===== src/rtl/tnoc_packet_packer_if.sv =====
// Bus bundle for the packet packer.
//   header_*  : packed multi-flit header offered by the upstream packet source
//   payload_* : payload word stream that follows a header with payload
//   flit_*    : serialised flit stream towards the NoC router
// slave  = packer side, master = environment (source + downstream sink) side.
interface tnoc_packet_packer_if #(
  parameter int FLIT_DATA_WIDTH      = 64,
  parameter int REQUEST_HEADER_FLITS = 2
);
  logic                                            header_valid;
  logic                                            header_ready;
  logic [REQUEST_HEADER_FLITS*FLIT_DATA_WIDTH-1:0] header_data;
  logic                                            header_is_request;
  logic                                            header_has_payload;
  logic                                            payload_valid;
  logic                                            payload_ready;
  logic [FLIT_DATA_WIDTH-1:0]                      payload_data;
  logic                                            payload_last;
  logic                                            flit_valid;
  logic                                            flit_ready;
  logic                                            flit_type;
  logic                                            flit_head;
  logic                                            flit_tail;
  logic [FLIT_DATA_WIDTH-1:0]                      flit_data;

  modport slave (
    input  header_valid, header_data, header_is_request, header_has_payload,
    output header_ready,
    input  payload_valid, payload_data, payload_last,
    output payload_ready,
    output flit_valid, flit_type, flit_head, flit_tail, flit_data,
    input  flit_ready
  );

  modport master (
    output header_valid, header_data, header_is_request, header_has_payload,
    input  header_ready,
    output payload_valid, payload_data, payload_last,
    input  payload_ready,
    input  flit_valid, flit_type, flit_head, flit_tail, flit_data,
    output flit_ready
  );
endinterface


===== src/rtl/tnoc_packet_packer.sv =====
// Packet packer: serialises a packed header (request or response length) and an
// optional payload word stream into a single flit stream, zero-latency, one
// flit per cycle.
// Ports:
//   clk  : sole clock, rising edge
//   rst  : asynchronous active-high reset
//   bus  : tnoc_packet_packer_if.slave (header/payload in, flits out)
//
// state   | meaning
// HEADER  | emitting header flit flit_count of the offered header
// PAYLOAD | forwarding payload words until payload_last is accepted
module tnoc_packet_packer #(
  parameter int FLIT_DATA_WIDTH       = 64,
  parameter int REQUEST_HEADER_FLITS  = 2,
  parameter int RESPONSE_HEADER_FLITS = 1
) (
  input logic                        clk,
  input logic                        rst,
  tnoc_packet_packer_if.slave        bus
);

  localparam int CW = (REQUEST_HEADER_FLITS > 1) ? $clog2(REQUEST_HEADER_FLITS) : 1;
  localparam logic [CW-1:0] REQ_LAST = CW'(REQUEST_HEADER_FLITS - 1);
  localparam logic [CW-1:0] RSP_LAST = CW'(RESPONSE_HEADER_FLITS - 1);

  typedef enum logic {
    ST_HEADER  = 1'b0,
    ST_PAYLOAD = 1'b1
  } state_e;

  state_e         state_q, state_d;
  logic [CW-1:0]  flit_count_q, flit_count_d;
  logic [CW-1:0]  last_count;
  logic           header_last;
  logic           handshake;
  logic           flit_valid_raw;

  logic [FLIT_DATA_WIDTH-1:0] header_flits [REQUEST_HEADER_FLITS];

  for (genvar k = 0; k < REQUEST_HEADER_FLITS; k++) begin : g_slice
    assign header_flits[k] = bus.header_data[k*FLIT_DATA_WIDTH +: FLIT_DATA_WIDTH];
  end

  always_comb begin
    state_d            = state_q;
    flit_count_d       = flit_count_q;
    last_count         = bus.header_is_request ? REQ_LAST : RSP_LAST;
    header_last        = (flit_count_q == last_count);
    flit_valid_raw     = 1'b0;
    bus.flit_type      = 1'b0;
    bus.flit_head      = 1'b0;
    bus.flit_tail      = 1'b0;
    bus.flit_data      = '0;
    bus.header_ready   = 1'b0;
    bus.payload_ready  = 1'b0;

    case (state_q)
      ST_HEADER: begin
        flit_valid_raw   = bus.header_valid;
        bus.flit_data    = header_flits[flit_count_q];
        bus.flit_head    = (flit_count_q == '0);
        bus.flit_tail    = header_last & ~bus.header_has_payload;
        bus.header_ready = bus.flit_ready & header_last;
      end
      default: begin
        flit_valid_raw    = bus.payload_valid;
        bus.flit_type     = 1'b1;
        bus.flit_data     = bus.payload_data;
        bus.flit_tail     = bus.payload_last;
        bus.payload_ready = bus.flit_ready;
      end
    endcase

    handshake = flit_valid_raw & bus.flit_ready;

    if (handshake) begin
      if (state_q == ST_HEADER) begin
        if (header_last) begin
          flit_count_d = '0;
          state_d      = bus.header_has_payload ? ST_PAYLOAD : ST_HEADER;
        end else begin
          flit_count_d = flit_count_q + 1'b1;
        end
      end else if (bus.payload_last) begin
        state_d = ST_HEADER;
      end
    end

    // Reset must silence the handshake outputs even while inputs are active.
    bus.flit_valid = flit_valid_raw & ~rst;
    if (rst) begin
      bus.header_ready  = 1'b0;
      bus.payload_ready = 1'b0;
    end
  end

  always_ff @(posedge clk or posedge rst) begin
    if (rst) begin
      state_q      <= ST_HEADER;
      flit_count_q <= '0;
    end else begin
      state_q      <= state_d;
      flit_count_q <= flit_count_d;
    end
  end

endmodule


===== src/flat_wrapper.sv =====
// flat-port wrapper written by rule: the top's interface ports become plain ports
module tnoc_packet_packer_flat 
#(
  parameter int FLIT_DATA_WIDTH       = 64,
  parameter int REQUEST_HEADER_FLITS  = 2,
  parameter int RESPONSE_HEADER_FLITS = 1
)
  (clk, rst, bus_header_valid, bus_header_data, bus_header_is_request, bus_header_has_payload, bus_header_ready, bus_payload_valid, bus_payload_data, bus_payload_last, bus_payload_ready, bus_flit_valid, bus_flit_type, bus_flit_head, bus_flit_tail, bus_flit_data, bus_flit_ready);
  tnoc_packet_packer_if #(.FLIT_DATA_WIDTH(FLIT_DATA_WIDTH), .REQUEST_HEADER_FLITS(REQUEST_HEADER_FLITS)) bus_i ();
  input logic clk;
  input logic rst;
  input wire logic [$bits(bus_i.header_valid)-1:0] bus_header_valid;
  input wire logic [$bits(bus_i.header_data)-1:0] bus_header_data;
  input wire logic [$bits(bus_i.header_is_request)-1:0] bus_header_is_request;
  input wire logic [$bits(bus_i.header_has_payload)-1:0] bus_header_has_payload;
  output wire logic [$bits(bus_i.header_ready)-1:0] bus_header_ready;
  input wire logic [$bits(bus_i.payload_valid)-1:0] bus_payload_valid;
  input wire logic [$bits(bus_i.payload_data)-1:0] bus_payload_data;
  input wire logic [$bits(bus_i.payload_last)-1:0] bus_payload_last;
  output wire logic [$bits(bus_i.payload_ready)-1:0] bus_payload_ready;
  output wire logic [$bits(bus_i.flit_valid)-1:0] bus_flit_valid;
  output wire logic [$bits(bus_i.flit_type)-1:0] bus_flit_type;
  output wire logic [$bits(bus_i.flit_head)-1:0] bus_flit_head;
  output wire logic [$bits(bus_i.flit_tail)-1:0] bus_flit_tail;
  output wire logic [$bits(bus_i.flit_data)-1:0] bus_flit_data;
  input wire logic [$bits(bus_i.flit_ready)-1:0] bus_flit_ready;
  assign bus_i.header_valid = bus_header_valid;
  assign bus_i.header_data = bus_header_data;
  assign bus_i.header_is_request = bus_header_is_request;
  assign bus_i.header_has_payload = bus_header_has_payload;
  assign bus_header_ready = bus_i.header_ready;
  assign bus_i.payload_valid = bus_payload_valid;
  assign bus_i.payload_data = bus_payload_data;
  assign bus_i.payload_last = bus_payload_last;
  assign bus_payload_ready = bus_i.payload_ready;
  assign bus_flit_valid = bus_i.flit_valid;
  assign bus_flit_type = bus_i.flit_type;
  assign bus_flit_head = bus_i.flit_head;
  assign bus_flit_tail = bus_i.flit_tail;
  assign bus_flit_data = bus_i.flit_data;
  assign bus_i.flit_ready = bus_flit_ready;
  tnoc_packet_packer #(.FLIT_DATA_WIDTH(FLIT_DATA_WIDTH), .REQUEST_HEADER_FLITS(REQUEST_HEADER_FLITS), .RESPONSE_HEADER_FLITS(RESPONSE_HEADER_FLITS)) u_core (.clk(clk), .rst(rst), .bus(bus_i));
endmodule

===== config.mk =====
export PLATFORM = ihp-sg13g2
export DESIGN_NAME = tnoc_packet_packer_flat
export DESIGN_NICKNAME = d
export VERILOG_FILES = /design/src/rtl/tnoc_packet_packer_if.sv /design/src/rtl/tnoc_packet_packer.sv /design/src/flat_wrapper.sv
export SDC_FILE = /design/constraint.sdc
export NUM_CORES = 1
export LEC_CHECK = 0
export BUFFER_PORTS_ARGS = -buffer_cell sg13g2_buf_2
export CAP_MARGIN = 0
export CORE_MARGIN = 20
export CORE_UTILIZATION = 33
export DETAILED_ROUTE_END_ITERATION = 12
export GPL_ROUTABILITY_DRIVEN = 0
export PLACE_DENSITY = 0.93
export RECOVER_POWER = 25
export SLEW_MARGIN = 0
export SYNTH_ARGS = -nofsm -noshare
export SYNTH_HDL_FRONTEND = slang
export SYNTH_SLANG_ARGS = --single-unit

===== constraint.sdc =====
create_clock -name clk -period 0.9 [get_ports clk]
set_input_delay 0.09 -clock clk [delete_from_list [all_inputs] [get_ports clk]]
set_output_delay 0.09 -clock clk [all_outputs]
set_load 0.02 [all_outputs]

==> reports/metrics.yaml, run 1 <==
finalCriticalPeriod_ns: 1.058
cts.sinks: 2
worst_ep_arrival_time_ns: 0.97
fp.dieH_um: 131.8
wl_per_cell_um: 27.51
synth_comb_area_leader: "compound AO/OA/AOI/OAI gates"
syn_area_per_cell_um2: 9.090
synth_compound_area_share_pct: 42.86
avgViaCountPerCell: 5.223
power_density_mw_per_mm2: 1171
grt_use_total_pct: 11.43
area_delta_synth_final_pct: 130.3
rows: 23
grt_pass1_wl_mm: 21.61
ys_types: 18
setup.worst_path.start_class: "flip-flop"
fin_cells: 610
io_buffer_count: 269
core_area_mm2: 0.007929
fmax_mhz: 945.6
period_share_pct: 117.5
cts_tree: "done"
timing.final.ws_setup_ns: -0.1576
r2r_slack_ns: 0.07
setup_tns_ns: -5.094
maxSlewHeadroom_pct: 93.90
tap_cells: 0
power_uw: 7499
drtPass1Iterations: 4
finalHoldViolCount: 0
leakage_uw: 0.1682
rsz0062_at_grt: "true"
drive_above_1_share_pct: 61.64
synth-xor-area-share_pct: 0.5219
holdPathStages: 3
path_max_fanout: 8
postRouteAntennaNets: 0
ys_warn_count: 1
final_nets: 812
cap_violations: 0
clk_latency_ns: 0.15
gr-total-overflow: 0
syn_area_mm2: 0.002781
antenna_found_initial: 0
muxShareOfSynthArea_pct: 0.6523
cts_root_buffer: "buf_4"
hold_path_class: "in2reg"
drv_fanout: 0
first_iter_violations: 187
wl_metal2_mm: 9.255
hpwl_mm: 13.93
dp.cells: 598
r2r_cells: 5
grt_pass1_vias: 2837
ios: 270
synth-seq-cells: 2
ys_seq_area_share_pct: 3.523
status: "finished, violations left"
cts_buffers: 3
worst_pin_slew_ns: 0.1529
crit_required_ns: 0.81
ir_drop_v: 0.01614
violations: "negative setup slack"
dieArea_mm2: 0.01737
wl_metal3_mm: 6.768
initial_core_util_pct: 35.08
cp-end-kind: "primary output"
setup_viol: 67
whs_ns: 0.1413
diodes: 0
drt-total-wl_mm: 16.78
grt_max_degree: 9
cts_hold_buf: 0
vias: 3186
criticalPathCategory: "reg2out"
postSynthCellCount: 306
synthSimpleGateAreaFrac_pct: 41.10
cts_buffer_depth: 2
clk_pin_slew_worst_paths_ns: 0.02
h-tree-depth: 1
pre_cts_slack_ns: -0.1338
drc_errors: 0
die_w_um: 131.8
metal4_length_um: 760
skew_ns: 0.00008971
maxSlewViolCount: 0
synth_nets: 506
-- flip-flops by register name, indices dropped and copies added, names as in the netlist --
register	count
u_core.flit_count_q	1
u_core.state_q	1
-- final cells by class --
class / instances / area [um^2]
Multi-Input combinational cell: 272 / 2609
Sequential cell: 2 / 101.6
Inverter: 2 / 10.89
Fill cell: 356 / 1522
Clock buffer: 3 / 43.55
Timing Repair Buffer: 331 / 3642
-- report_power, final --
group | switching (uW) | total, uW | internal (uW)
combinational | 3630 | 7090 | 3460
sequential | 72.5 | 257 | 184
clock | 34.3 | 155 | 120
-- cell families after synthesis --
logic type	count (synthesis)
AO/OA/AOI/OAI	131
XOR/XNOR	1
buffers and inverters	32
flip-flops	2
multiplexers	1
AND/OR/NAND/NOR	139
-- placed cells by master, fill, tap and decap left out, types with 10 or more instances in the layout --
master	synthesis	final
buf_2	14	279
buf_8	2	18
nor2b_2	0	33
buf_4	4	11
nor2b_1	66	33
a21oi_1	65	44
buf_1	10	16
buf_16	0	10
nand2_1	66	64
o21ai_1	65	65
a21oi_2	0	21
-- per-layer routing --
metal   GRT usage [%]  up-vias  part of all wire [%]
Metal1              -     1644                     -
Metal2          30.64     1427                    55
Metal3          16.73      115                    40
Metal4         0.1620        0                   4.5
Metal5              0        -                     0
-- final timing paths --
path                                   startpoint             endpoint
min                        bus_header_has_payload       u_core.state_q
max                           u_core.flit_count_q        bus_flit_tail
min in group asynchronous                     rst       u_core.state_q
max in group asynchronous                     rst  u_core.flit_count_q
max reg2reg                        u_core.state_q  u_core.flit_count_q
min reg2reg                        u_core.state_q       u_core.state_q
-- cell usage after synthesis, drive strengths merged --
| library cell | count | area (um^2) |
|---|---|---|
| nand2 | 66 | 479.0 |
| nor2b | 66 | 598.8 |
| a21oi | 65 | 589.7 |
| o21ai | 65 | 589.7 |
| buf | 30 | 304.8 |
| dfrbpq | 2 | 97.98 |
| inv | 2 | 10.89 |
| nand3 | 2 | 18.14 |
| nor2 | 2 | 14.52 |
| a21o | 1 | 12.70 |
| and3 | 1 | 12.70 |
| mux2 | 1 | 18.14 |
| nor3 | 1 | 9.072 |
| nor4 | 1 | 10.89 |
| xor2 | 1 | 14.52 |
-- what timing repair did --
| item | CTS | global route |
|---|---|---|
| pin swaps | 10 | 31 |
| setup buffers | 1 | 8 |
| endpoints found under the setup margin | 68 | 68 |
| gates resized for setup | 55 | 86 |
-- stage by stage --
step | util, % | area, um^2
finish | 80.80 | 6407
CTS | 73.02 | 5790
detailed placement | 67.78 | 5374
global placement | 67.69 | 5367
global route | 80.80 | 6407
floorplan | - | 2781
-- critical path, stage by stage (launching register included) --
cell and delay, ns:
dfrbpq_2 0.22, buf_8 0.10, xor2_1 0.12, nor3_1 0.15, a21o_1 0.14, buf_8 0.09
(Power assumes the default switching activity.)
==> inputs of run 2 (changes only) <==
clock period = 1.2 ns   (was 0.9 ns; I/O delays follow)
==> run 2 against run 1 <==
  * The flow now finishes without violations
  * Critical path depth unchanged
  * Sequential cell count stayed put
  * Clock skew hardly changed
  * Sequential share of layout area increased by 0.31 points
  * Sequential power decreased by 32%
  * Worst setup slack improved by 0.24 ns
  * Via count is 6.0% lower
  * Non-clock buffer count shrank 10
  * Final area shrank 16%
  * Worst hold slack better by 0.017 ns
  * Core utilization fell by 13 points
  * Largest cell class unchanged
  * Highest routed layer unchanged
==> reports/metrics.yaml, run 2 (synthesized netlist as in run 1, its figures left out) <==
cp-end-kind: "primary output"
setup.worst_path.start_class: "flip-flop"
drtPass1Iterations: 4  # unchanged
maxSlewHeadroom_pct: 93.87  # about the same
reg_top3: "u_core.flit_count_q x1, u_core.state_q x1"
grt_pass1_wl_mm: 20.92  # -3.2%
area_delta_synth_final_pct: 93.02
intPower_uw: 1738  # -54%
fmax_mhz: 897.0
hp-start: "bus_header_has_payload"
cts_buffer_depth: 2  # unchanged
switching_share_pct: 58.42  # +8.6 points
grt_max_degree: 9  # unchanged
final_common_cell: "buf_2"
reg2reg_from: "u_core.state_q"
cts_root_buffer: "buf_4"
first_iter_violations: 221  # +18%
cts_setup_buffers: 0  # -1
core_area_mm2: 0.007929  # unchanged
clk_pin_slew_worst_paths_ns: 0.02  # about the same
hold_path_class: "in2reg"
r2r_slack_ns: 0.38  # +0.31 ns
r2r_cells: 4  # -1
ir_drop_v: 0.01058  # -34%
power_frac_comb_pct: 93.0  # -1.5 points
period_share_pct: 92.91
clk_latency_ns: 0.15  # about the same
worst_ep_arrival_time_ns: 0.99  # +0.02 ns
rows: 23  # unchanged
status: "finished, final reports clean"
skew_ns: 0.00001203  # -0.00007767 ns
drv_fanout: 0  # unchanged
maxSlewViolCount: 0  # unchanged
antenna_found_initial: 0  # unchanged
p_sw_uw: 2443  # -35%
drc_errors: 0  # unchanged
mostFrequentLayoutCells: "buf_2, nor2b_1, nand2_1, o21ai_1, a21oi_1"
fp.dieH_um: 131.8  # unchanged
cts_tree: "done"
pwr-share-clk_pct: 2.8  # +0.7 points
io_buffer_count: 269  # unchanged
drt-total-wl_mm: 15.08  # -10%
diodes: 0  # unchanged
h-tree-depth: 1  # unchanged
drive_above_1_share_pct: 47.17  # -14 points
cpMostUsedCell: "buf_2"
crit_chain: "buf_2, buf_1, a21oi_1, o21ai_1, buf_2"
leakage_uw: 0.1989  # +18%
grt_pass1_vias: 2799  # -1.3%
gr-total-overflow: 0  # unchanged
criticalPathCategory: "reg2out"
setup_viol: 0  # -100%
dieArea_mm2: 0.01737  # unchanged
avgViaCountPerCell: 4.993  # -4.4%
finalCriticalPeriod_ns: 1.115
finalHoldViolCount: 0  # unchanged
ios: 270  # unchanged
hpwl_mm: 13.85  # -0.63%
worst_pin_slew_ns: 0.1536  # +0.0007219 ns
crit_required_ns: 1.08  # +0.27 ns
die_w_um: 131.8  # unchanged
initial_core_util_pct: 35.08  # unchanged
cap_violations: 0  # unchanged
slowest_delay_ns: 0.21  # about the same
postRouteAntennaNets: 0  # unchanged
min_to: "u_core.state_q"
setup_tns_ns: 0  # +5.094 ns
power_density_mw_per_mm2: 778.8  # -33%
grt_use_total_pct: 11.08  # -0.35 points
wl_per_cell_um: 25.13  # -8.7%
cts_buffers: 3  # unchanged
seqPwrFrac_pct: 4.2  # +0.8 points
cts.sinks: 2  # unchanged
final_nets: 802  # -1.2%
r2r-end: "u_core.flit_count_q"
tap_cells: 0  # unchanged
critPathSlowestCell: "dfrbpq_2"
rsz0062_at_grt: "false"
vias: 2996  # -6.0%
path_max_fanout: 7  # -1
holdPathStages: 3  # unchanged
power_uw: 4181  # -44%
run 2: changes by cell type in the layout (fill, tap and decap cells not counted), moves of 3 or more:
cell / before / now
buf_2: 279 / 276
a21oi_1: 44 / 65
buf_1: 16 / 43
nor2b_1: 33 / 66
buf_16: 10 / 0
nor2b_2: 33 / 0
a21oi_2: 21 / 0
buf_4: 11 / 5
buf_8: 18 / 0
run 2: repair_timing:
action,4_1_cts,5_1_grt
resized for setup,6,10
hold buffers,0,0
endpoints found under the setup margin,18,45
run 2: worst max-delay path: cells and delay by family, from the launching register on:
family	cells	cell delay, ns
flip-flops	1	0.21
buffers and inverters	3	0.41
AO/OA/AOI/OAI	2	0.22
run 2: worst max-delay path by stage:
stage                                    from           endpoint  slack (ns)  cells past startpoint
after CTS                 u_core.flit_count_q  bus_flit_data[28]       0.008                      7
after detailed placement       u_core.state_q  bus_flit_data[39]        0.10                      6
after floorplan                u_core.state_q   bus_header_ready        0.31                      3
after global routing      u_core.flit_count_q   bus_flit_data[5]       0.005                      5
final                     u_core.flit_count_q  bus_flit_data[55]        0.09                      5
after global placement    u_core.flit_count_q  bus_flit_data[17]        0.19                      6
run 2: cell type report:
cell class	instances	area, um^2
repair buffers	321	2845
inverters	2	10.89
multi-input cells	272	2368
clock buffers	3	43.55
flip-flops and latches	2	101.6
fillers	461	2560
run 2: metal layers:
metal	up-vias	track usage, %	wire, um
Metal1	1615	-	-
Metal2	1281	29.10	7865
Metal3	100	16.79	6498
Metal4	0	0	716
Metal5	-	0	0
run 2: power by group through the flow:
stage / combinational [uW] / sequential [uW] / clock [uW]
finish: 3890 / 174 / 118
global route: 4210 / 183 / 125
CTS: 3870 / 172 / 120
detailed placement: 3840 / 169 / 0
global placement: 3720 / 170 / 0
floorplan: 2350 / 150 / 0
run 2: metrics by stage:
stage	cell area, um^2	hold slack, ns	std cells	setup WS, ns	utilization (%)
finish	5369	0.1579	600	0.08513	67.71
global route	5369	0.1596	600	0.005367	67.71
CTS	5362	0.1545	600	0.008028	67.62
detailed placement	5307	0.3142	597	0.1001	66.93
global placement	5285	0.3134	594	0.1871	66.66
floorplan	2781	0.2283	306	0.3077	-
